### config.mk
export PLATFORM = asap7
export DESIGN_NAME = mig_user_arbiter
export DESIGN_NICKNAME = d
export VERILOG_FILES = /design/src/rtl/mig_user_arbiter.sv
export SDC_FILE = /design/constraint.sdc
export NUM_CORES = 1
export LEC_CHECK = 0
export BUFFER_PORTS_ARGS = -buffer_cell BUFx2_ASAP7_75t_R
export CAP_MARGIN = 25
export CORE_AREA = 1 1 36.6 36.8
export CORNER = WC
export CTS_BUF_LIST = BUFx4_ASAP7_75t_R BUFx8_ASAP7_75t_R
export DETAILED_ROUTE_END_ITERATION = 8
export DIE_AREA = 0 0 37.6 37.8
export PLACE_DENSITY = 0.61
export SLEW_MARGIN = 20
export SYNTH_ARGS = -nofsm -noshare
export SYNTH_HDL_FRONTEND = slang
export SYNTH_SLANG_ARGS = --single-unit
### constraint.sdc
# times in ps, capacitances in fF
create_clock -name clk0_tb -period 1300 [get_ports clk0_tb]
set_input_delay 130 -clock clk0_tb [delete_from_list [all_inputs] [get_ports clk0_tb]]
set_output_delay 130 -clock clk0_tb [all_outputs]
set_load 10 [all_outputs]
### src/rtl/mig_user_arbiter.sv
// mig_user_arbiter
//   Shares one MIG DDR2 user interface (address FIFO, write-data FIFO and
//   read return) between requester A and requester B. One command is admitted
//   at a time. A write is sent as two APPDATA_WIDTH beats (low half first).
//   Reads are tracked in a tag FIFO so that each returning beat pair is routed
//   to the port that issued it.
//
//   Configuration macro: MIG_ARB_STRICT_PRIO_EN
//     defined   - port A always wins a tie (B can starve)
//     undefined - round-robin between the ports (A wins the first tie)
//
//   Ports
//     clk0_tb, sys_rst_n              clock, async active-low reset
//     phy_init_done                   no grant while low
//     a_*/b_* req,cmd,addr,wdata,wmask requester command side (held until gnt)
//     a_gnt, b_gnt                    one-cycle grant pulse
//     a_rd_valid, b_rd_valid, rd_data routed read beats
//     rd_outstanding                  reads issued and not fully returned
//     rd_err                          sticky: read data with no read pending
//     app_af_*, app_wdf_*             MIG address / write-data FIFO writes
//     app_af_afull, app_wdf_afull     MIG FIFO almost-full
//     rd_data_valid, rd_data_fifo_out MIG read return
//
//   state | meaning
//   IDLE  | arbitrate; winner's command issued on the next cycle
//   WR2   | second write beat goes to the write-data FIFO
//   GAP   | idle cycle after a read command (keeps one command per 2 cycles)

module mig_user_arbiter #(
  parameter int APPDATA_WIDTH = 128,
  parameter int ADDR_WIDTH    = 31,
  parameter int TAG_DEPTH     = 16
) (
  input  logic                          clk0_tb,
  input  logic                          sys_rst_n,
  input  logic                          phy_init_done,
  input  logic                          a_req,
  input  logic                          b_req,
  input  logic [2:0]                    a_cmd,
  input  logic [2:0]                    b_cmd,
  input  logic [ADDR_WIDTH-1:0]         a_addr,
  input  logic [ADDR_WIDTH-1:0]         b_addr,
  input  logic [2*APPDATA_WIDTH-1:0]    a_wdata,
  input  logic [2*APPDATA_WIDTH-1:0]    b_wdata,
  input  logic [2*APPDATA_WIDTH/8-1:0]  a_wmask,
  input  logic [2*APPDATA_WIDTH/8-1:0]  b_wmask,
  output logic                          a_gnt,
  output logic                          b_gnt,
  output logic                          a_rd_valid,
  output logic                          b_rd_valid,
  output logic [APPDATA_WIDTH-1:0]      rd_data,
  output logic [$clog2(TAG_DEPTH):0]    rd_outstanding,
  output logic                          rd_err,
  output logic                          app_af_wren,
  output logic [ADDR_WIDTH-1:0]         app_af_addr,
  output logic [2:0]                    app_af_cmd,
  output logic                          app_wdf_wren,
  output logic [APPDATA_WIDTH-1:0]      app_wdf_data,
  output logic [APPDATA_WIDTH/8-1:0]    app_wdf_mask_data,
  input  logic                          app_af_afull,
  input  logic                          app_wdf_afull,
  input  logic                          rd_data_valid,
  input  logic [APPDATA_WIDTH-1:0]      rd_data_fifo_out
);

  localparam int TW = $clog2(TAG_DEPTH);
  localparam int MW = APPDATA_WIDTH / 8;
  localparam logic [2:0]  CMD_WR   = 3'b000;
  localparam logic [2:0]  CMD_RD   = 3'b001;
  localparam logic [TW:0] CNT_FULL = (TW+1)'(TAG_DEPTH);
  localparam logic [TW:0] CNT_ONE  = (TW+1)'(1);
  localparam logic [TW-1:0] PTR_ONE = TW'(1);

  typedef enum logic [1:0] {IDLE, WR2, GAP} state_t;

  state_t state_q, state_d;

  logic                     a_gnt_q, a_gnt_d, b_gnt_q, b_gnt_d;
  logic                     af_wren_q, af_wren_d;
  logic [ADDR_WIDTH-1:0]    af_addr_q, af_addr_d;
  logic [2:0]               af_cmd_q, af_cmd_d;
  logic                     wdf_wren_q, wdf_wren_d;
  logic [APPDATA_WIDTH-1:0] wdf_data_q, wdf_data_d;
  logic [MW-1:0]            wdf_mask_q, wdf_mask_d;
  logic [APPDATA_WIDTH-1:0] hi_data_q, hi_data_d;
  logic [MW-1:0]            hi_mask_q, hi_mask_d;
`ifndef MIG_ARB_STRICT_PRIO_EN
  logic                     rr_q, rr_d;   // 1: last grant went to B
`endif

  logic [TAG_DEPTH-1:0]     tag_mem_q;
  logic [TW-1:0]            tag_wr_q, tag_rd_q;
  logic [TW:0]              tag_cnt_q;
  logic                     beat_q;
  logic [APPDATA_WIDTH-1:0] rd_data_q;
  logic                     a_rdv_q, b_rdv_q, rd_err_q;

  logic tag_full, tag_empty, tag_push, tag_push_val, tag_pop, rd_fire, head_b;
  logic a_elig, b_elig, pick_a, pick_b;
  logic [2:0]                 win_cmd;
  logic [ADDR_WIDTH-1:0]      win_addr;
  logic [2*APPDATA_WIDTH-1:0] win_wdata;
  logic [2*MW-1:0]            win_wmask;

  assign tag_full  = (tag_cnt_q == CNT_FULL);
  assign tag_empty = (tag_cnt_q == '0);

  assign a_elig = phy_init_done && a_req && !app_af_afull &&
                  (((a_cmd == CMD_WR) && !app_wdf_afull) || ((a_cmd == CMD_RD) && !tag_full));
  assign b_elig = phy_init_done && b_req && !app_af_afull &&
                  (((b_cmd == CMD_WR) && !app_wdf_afull) || ((b_cmd == CMD_RD) && !tag_full));

`ifdef MIG_ARB_STRICT_PRIO_EN
  assign pick_a = a_elig;
`else
  assign pick_a = a_elig && (!b_elig || rr_q);
`endif
  assign pick_b = b_elig && !pick_a;

  assign win_cmd   = pick_b ? b_cmd   : a_cmd;
  assign win_addr  = pick_b ? b_addr  : a_addr;
  assign win_wdata = pick_b ? b_wdata : a_wdata;
  assign win_wmask = pick_b ? b_wmask : a_wmask;

  always_comb begin
    state_d      = state_q;
    a_gnt_d      = 1'b0;
    b_gnt_d      = 1'b0;
    af_wren_d    = 1'b0;
    af_addr_d    = af_addr_q;
    af_cmd_d     = af_cmd_q;
    wdf_wren_d   = 1'b0;
    wdf_data_d   = wdf_data_q;
    wdf_mask_d   = wdf_mask_q;
    hi_data_d    = hi_data_q;
    hi_mask_d    = hi_mask_q;
    tag_push     = 1'b0;
    tag_push_val = 1'b0;
`ifndef MIG_ARB_STRICT_PRIO_EN
    rr_d         = rr_q;
`endif
    case (state_q)
      IDLE: begin
        if (pick_a || pick_b) begin
          a_gnt_d   = pick_a;
          b_gnt_d   = pick_b;
          af_wren_d = 1'b1;
          af_addr_d = win_addr;
          af_cmd_d  = win_cmd;
`ifndef MIG_ARB_STRICT_PRIO_EN
          rr_d      = pick_b;
`endif
          if (win_cmd == CMD_WR) begin
            wdf_wren_d = 1'b1;
            wdf_data_d = win_wdata[APPDATA_WIDTH-1:0];
            wdf_mask_d = win_wmask[MW-1:0];
            // upper half is held here so the requester may move on after gnt
            hi_data_d  = win_wdata[2*APPDATA_WIDTH-1:APPDATA_WIDTH];
            hi_mask_d  = win_wmask[2*MW-1:MW];
            state_d    = WR2;
          end else begin
            tag_push     = 1'b1;
            tag_push_val = pick_b;
            state_d      = GAP;
          end
        end
      end
      // beat1 is sent regardless of afull: MIG afull leaves enough margin
      WR2: begin
        wdf_wren_d = 1'b1;
        wdf_data_d = hi_data_q;
        wdf_mask_d = hi_mask_q;
        state_d    = IDLE;
      end
      GAP:     state_d = IDLE;
      default: state_d = IDLE;
    endcase
  end

  always_ff @(posedge clk0_tb or negedge sys_rst_n) begin
    if (!sys_rst_n) begin
      state_q    <= IDLE;
      a_gnt_q    <= 1'b0;
      b_gnt_q    <= 1'b0;
      af_wren_q  <= 1'b0;
      af_addr_q  <= '0;
      af_cmd_q   <= '0;
      wdf_wren_q <= 1'b0;
      wdf_data_q <= '0;
      wdf_mask_q <= '0;
      hi_data_q  <= '0;
      hi_mask_q  <= '0;
`ifndef MIG_ARB_STRICT_PRIO_EN
      rr_q       <= 1'b1;
`endif
    end else begin
      state_q    <= state_d;
      a_gnt_q    <= a_gnt_d;
      b_gnt_q    <= b_gnt_d;
      af_wren_q  <= af_wren_d;
      af_addr_q  <= af_addr_d;
      af_cmd_q   <= af_cmd_d;
      wdf_wren_q <= wdf_wren_d;
      wdf_data_q <= wdf_data_d;
      wdf_mask_q <= wdf_mask_d;
      hi_data_q  <= hi_data_d;
      hi_mask_q  <= hi_mask_d;
`ifndef MIG_ARB_STRICT_PRIO_EN
      rr_q       <= rr_d;
`endif
    end
  end

  // Read return: every beat is routed by the head tag; the tag retires on
  // the second beat of its burst.
  assign head_b  = tag_mem_q[tag_rd_q];
  assign rd_fire = rd_data_valid && !tag_empty;
  assign tag_pop = rd_fire && beat_q;

  always_ff @(posedge clk0_tb or negedge sys_rst_n) begin
    if (!sys_rst_n) begin
      tag_mem_q <= '0;
      tag_wr_q  <= '0;
      tag_rd_q  <= '0;
      tag_cnt_q <= '0;
      beat_q    <= 1'b0;
      rd_data_q <= '0;
      a_rdv_q   <= 1'b0;
      b_rdv_q   <= 1'b0;
      rd_err_q  <= 1'b0;
    end else begin
      a_rdv_q <= rd_fire && !head_b;
      b_rdv_q <= rd_fire && head_b;
      if (rd_fire) begin
        rd_data_q <= rd_data_fifo_out;
        beat_q    <= ~beat_q;
      end
      if (rd_data_valid && tag_empty) rd_err_q <= 1'b1;
      if (tag_push) begin
        tag_mem_q[tag_wr_q] <= tag_push_val;
        tag_wr_q            <= tag_wr_q + PTR_ONE;
      end
      if (tag_pop) tag_rd_q <= tag_rd_q + PTR_ONE;
      case ({tag_push, tag_pop})
        2'b10:   tag_cnt_q <= tag_cnt_q + CNT_ONE;
        2'b01:   tag_cnt_q <= tag_cnt_q - CNT_ONE;
        default: tag_cnt_q <= tag_cnt_q;
      endcase
    end
  end

  assign a_gnt             = a_gnt_q;
  assign b_gnt             = b_gnt_q;
  assign app_af_wren       = af_wren_q;
  assign app_af_addr       = af_addr_q;
  assign app_af_cmd        = af_cmd_q;
  assign app_wdf_wren      = wdf_wren_q;
  assign app_wdf_data      = wdf_data_q;
  assign app_wdf_mask_data = wdf_mask_q;
  assign a_rd_valid        = a_rdv_q;
  assign b_rd_valid        = b_rdv_q;
  assign rd_data           = rd_data_q;
  assign rd_outstanding    = tag_cnt_q;
  assign rd_err            = rd_err_q;

endmodule

* Yosys cells after proc, flatten, opt, wreduce, memory -nomap -nowiden *
Cells that the tools add are included.

word-level totals
  bits in registers = 490
  bits of input ports = 780
  output and inout port bits = 318
  logic and storage cells = 110

cells by class
  add/sub/neg operators = 4
  $lt $le $gt $ge = 3
  equal/unequal tests = 8
  muxes and demuxes = 34
  bitwise gates (word level) = 1
  reduce and logical (&&, ||, !) cells = 39

operators with widths
  cell                                                                           number
  128-bit two-way mux                                                            2
  256-bit two-way mux                                                            1
  128-bit case mux with 2 select lines                                           1
  16-bit two-way mux                                                             2
  32-bit two-way mux                                                             1
  16-bit case mux with 2 select lines                                            1
  31-bit two-way mux                                                             1
  1-bit logical AND                                                              18
  16-bit bitwise mux                                                             1
  1-bit two-way mux                                                              16
  4-bit by 5-bit less-than comparator with 1-bit output (second input constant)  2
  5-bit case mux with 2 select lines                                             1
  3-bit logical NOT                                                              3
  4-bit by 1-bit adder with 4-bit output (second input constant)                 2
  1-bit logical NOT                                                              7
  3-bit by 1-bit equality test with 1-bit output (second input constant)         2
  2-bit two-way mux                                                              3
  3-bit AND reduction                                                            2
  5-bit by 1-bit adder with 5-bit output (second input constant)                 1
  5-bit equality test (second input constant)                                    1
  5-bit logical NOT                                                              1
  5-bit by 1-bit subtractor with 5-bit output (second input constant)            1
  1-bit binary-select mux with 4-bit select                                      1
  1-bit demux with 4-bit select                                                  1
  other kinds (11)                                                               17

* Depth between registers and ports, before layout *
  word-level depth = 17
  depth in mapped cells = 15
  depth with buffers taken out = 13

* Worst setup path before layout *
OpenSTA, ideal clock, no wires.

  path kind = register -> register
  start point = register tag_cnt_q[4] (netlist: rd_outstanding[4])
  end point = register tag_cnt_q[3] (netlist: rd_outstanding[3])
  arrival time = 805.9 ps
  required time = 1,265.6 ps
  setup slack = 459.7 ps
  stages on the path, launching flop included = 16
  path buffers = 2
  cells stage by stage = DFFASRHQNx1 INVx1 AND3x1 OR3x2 BUFx6f NOR3x2 OR3x1 BUFx2 AND2x2 FAx1 INVx1 FAx1 INVx1 AND3x1 AO32x1 XNOR2x2

between the ends
  cells in the longest elaborated chain, start to end = 17

ends and longest elaborated chain
  item                                                                                   line      RTL
  start, declared                                                                        93        logic [TW:0] tag_cnt_q;
  start signal, assigned                                                                 245       2'b10: tag_cnt_q <= tag_cnt_q + CNT_ONE;
  start signal, assigned                                                                 246       2'b01: tag_cnt_q <= tag_cnt_q - CNT_ONE;
  start signal, assigned                                                                 247       default: tag_cnt_q <= tag_cnt_q;
  5-bit equality test                                                                    105       assign tag_full = (tag_cnt_q == CNT_FULL);
  1-bit logical NOT                                                                      109, 111
  1-bit logical AND                                                                      111       (((b_cmd == CMD_WR) && !app_wdf_afull) || ((b_cmd == CMD_RD) && !tag_full));
  1-bit logical OR                                                                       111
  1-bit logical AND                                                                      110       assign b_elig = phy_init_done && b_req && !app_af_afull &&
  1-bit logical NOT                                                                      116       assign pick_a = a_elig && (!b_elig || rr_q);
  1-bit logical OR                                                                       116
  1-bit logical AND                                                                      116
  1-bit logical NOT                                                                      118       assign pick_b = b_elig && !pick_a;
  1-bit logical AND                                                                      118
  3-bit two-way mux                                                                      120       assign win_cmd = pick_b ? b_cmd : a_cmd;
  3-bit logical NOT                                                                      153       if (win_cmd == CMD_WR) begin
  1-bit two-way mux                                                                      153
  1-bit two-way mux                                                                      144       if (pick_a || pick_b) begin
  1-bit two-way mux                                                                      142       case (state_q)
  2-bit by 1-bit equality test with 1-bit output or 2-bit equality test (tied branches)  244       case ({tag_push, tag_pop})
  5-bit case mux with 2 select lines or 2-bit nonzero test (tied branches)               --

Several ways; a longest one is shown, not always the timed one.
A chain may end at the register's enable or synchronous reset.

* Worst setup path after layout *
  start point = register tag_cnt_q[3] (netlist: rd_outstanding[3])
  end point = register wdf_data_q[101] (netlist: app_wdf_data[101])

between the ends
  cells in the longest elaborated chain, start to end = 14

ends and longest elaborated chain
  item                                                                                          line      RTL
  5-bit equality test *                                                                         105
  1-bit logical NOT *                                                                           109, 111
  1-bit logical AND                                                                             111
  1-bit logical OR                                                                              111
  1-bit logical AND                                                                             110
  1-bit logical NOT                                                                             116
  1-bit logical OR                                                                              116
  1-bit logical AND                                                                             116
  1-bit logical NOT                                                                             118
  1-bit logical AND                                                                             118
  3-bit two-way mux or 256-bit two-way mux (tied branches)                                      120, 122
  3-bit logical NOT or 128-bit two-way mux (tied branches)                                      153
  2-bit inequality test (no source line) or 128-bit two-way mux (tied branches)                 --
  3-bit AND reduction (no source line) or 128-bit case mux with 2 select lines (tied branches)  --
  end signal, assigned                                                                          204       wdf_data_q <= wdf_data_d;
  end, declared                                                                                 83        logic [APPDATA_WIDTH-1:0] wdf_data_q, wdf_data_d;

Mark *: on every way between the ends. The rest lies on a longest branch, timed or not. The select of a mux whose other input is x is not followed.

==> out/metrics.cfg <==
[run_status]
status = finished clean

[timing]
setup_tns_ps = 0
rsz0062_at_grt = false
slew-limit-headroom_pct = 19.5
skew_ps = 11.7
tightest_slew_ps = 257
min_period_ps = 1091
layout_setup_ws_ps = 209
setup_viol = 0
fmax_mhz = 917
timing.final.hold_violations = 0
slew_viol_final = 0
final.period_utilization_pct = 83.9

[detailed_routing]
drt_iter0_markers = 780
drt.antenna.violating_nets = 0
drt-m2-wl_um = 4850
firstDrtPassIters = 4
routed_wl_um = 14700
m3_length_um = 6010
routedWlPerCell_um = 3.12
viasPerCell = 7.13
vias = 33500
drc_errors = 0
top_layer = M7
m4_length_um = 2730

[critical_path]
cp_top_family = buffers and inverters
crit_path_end_kind = flip-flop
critPathKind = flip-flop to flip-flop
startpoint_type = flip-flop
path_buf_inv = 4
required_ps = 1415
cpMostUsedCell = BUFx5
crit_fanout = 74
crit_path_cell_trace = AND4x1 -> AND3x1 -> OR3x2 -> AO21x2 -> INVx4 -> OAI21x1 -> BUFx5 -> BUFx5 -> BUFx5 -> AND3x1 -> AOI211x1
r2r_slack_ps = 209
max_stage_delay_ps = 138
crit_arrival_ps = 1206
critPathSlowestCell = BUFx5

[clocking]
clkSinkCount = 490
tritoncts = built
cts_buffers = 68
cts_setup_buffers = 0
clk_path_buf_depth = 3
insertion_delay_ps = 134
htreeDepth = 3
cts_resized = 0
clk_pin_slew_ps = 22
cts-root-buf = BUFx8

[layout]
final.fill_count = 6361
drive_gt1_share_pct = 38.1
diodes = 0
final_nets = 5095
area_delta_synth_final_pct = 29.7

[yosys]
synthCells = 2835
synth.top_cell.area_share_pct = 46.8
yosysMostFrequentCell = DFFASRHQNx1
ys_top_cells_by_area = DFFASRHQNx1 (47%), NAND2x1 (7.2%), INVx1 (5.4%)
yosysTopAreaCell = DFFASRHQNx1
synthDistinctLibCells = 36
netlist_top_cells_count = DFFASRHQNx1 (490), INVx1 (487), NAND2x1 (325)
yosysWarnings = 1
synth.cell_area_um2 = 397
async_flop_share_pct = 100
synth-seq-cells = 490
synthFlopType = DFFASRHQNx1
ys_seq_area_share_pct = 46.8
synth_area_per_cell_um2 = 0.140

[hold_path]
hold_path.class = input port to async pin

[floorplanning]
dieHeight_um = 37.8
die_x_um = 37.6
row_count = 132
dieArea_mm2 = 0.00142
coreArea_mm2 = 0.00127
start_util_pct = 31.4
pin_count = 1098

[global_routing]
grt_overflow = 0
grt_pass1_vias = 30000
grt_pass1_wl_um = 20300
track_usage_pct = 11.9
grt_max_degree = 87

[power]
ir_drop_uv = 926
power.density_mw_per_mm2 = 2340
power.leakage_nw = 5070
finalPower_mw = 1.20

[place]
io_buffers = 1097
pre_cts_slack_ps = 238
hpwlAfterDp_um = 11600
gp_congestion = 0.615

[job]
drv_cap = 0

==> repair_timing <==
item | in CTS | in global routing
endpoints found under the setup margin | 0 | 0
hold buffers | 1 | 0
hold endpoints to repair | 8 | 0
==> where the power goes <==
group | switching [mW] | leakage [nW] | internal, mW
Combinational | 0.272 | 3380 | 0.144
Clock | 0.137 | 337 | 0.200
Sequential | 0.0452 | 1350 | 0.400
Total | 0.454 | 5070 | 0.744
==> path summary, 6_finish.rpt <==
| path | cells past startpoint | endpoint | start |
|---|---|---|---|
| max in group asynchronous | 6 | tag_mem_q[0] | sys_rst_n |
| worst min register to register | 1 | hi_mask_q[9] | hi_mask_q[9] |
| worst max register to register | 11 | app_wdf_data[101] | rd_outstanding[3] |
| min in group clk0_tb | 2 | rd_data[5] | rd_data_fifo_out[5] |
| worst max-delay path | 11 | app_wdf_data[101] | rd_outstanding[3] |
| worst min-delay path | 2 | rd_data[52] | sys_rst_n |
==> routing by layer <==
layer,vias up,track usage [%]
M7,-,0
M5,16,5.08
M1,11900,-
M3,2689,20.5
M6,8,0.192
M2,18300,25.1
M4,601,9.16
==> state kept, by name, indices dropped and copies added, names as in the netlist, 2 cells and up <==
name,flops
state_q,2
hi_mask_q,16
rd_outstanding,5
app_af_cmd,3
tag_mem_q,16
tag_rd_q,4
rd_data,128
hi_data_q,128
app_wdf_data,128
tag_wr_q,4
app_af_addr,31
app_wdf_mask_data,16
==> cells by family after synthesis <==
logic type      synth area share [%]
fa+ha+maj                      0.103
simple gates                    19.7
compound gates                  23.2
flops                           46.8
other cells                   0.0110
xor+xnor                       0.444
buf+inv                         9.83
==> layout by cell type, fill, tap and decap left out, types with 2 or more instances in the layout <==
cell type    count
AND3x1         148
BUFx5           19
OR3x2            2
AND5x1           3
OA21x2          37
AND4x1          72
AO21x2           2
AO21x1         166
TIEHIx1        490
FAx1             2
INVx4            6
OR4x1           10
INVx2            5
BUFx8           87
AOI221x1        78
OR3x1          111
OR2x2            8
AND2x2         181
AOI211x1        66
BUFx6f           8
BUFx4           21
INVx1          487
AOI21x1        146
BUFx2         1113
INVx3            3
XNOR2x2         10
NAND2x1        325
NOR2x1           6
DFFASRHQNx1    490
BUFx3            4
OAI21x1         93
NOR3x1           4
OA211x2        150
==> final cells by class <==
class                      count  area (um2)  area share, %
inverter                     489        21.6           4.19
timing repair buffer        1147        85.8           16.7
sequential                   490         186           36.1
tie                          490        21.4           4.16
multi-input combinational   1627         172           33.4
tap                          331        9.65           1.87
clock buffer                 107        17.2           3.34
clock inverter                15        1.41          0.275
==> stage by stage <==
stage          instances  instance area, um2  hold WS (ps)  util, %
3_5_place_dp        4571                 496          87.2     39.1
4_1_cts             4694                 514          10.9     40.6
3_3_place_gp        4571                 496          86.3     39.1
2_1_floorplan       3324                 418          77.7        -
6_report            4696                 515          20.6     40.7
5_1_grt             4696                 515          6.91     40.7
Note: power is estimated with default switching activity, not from simulation.
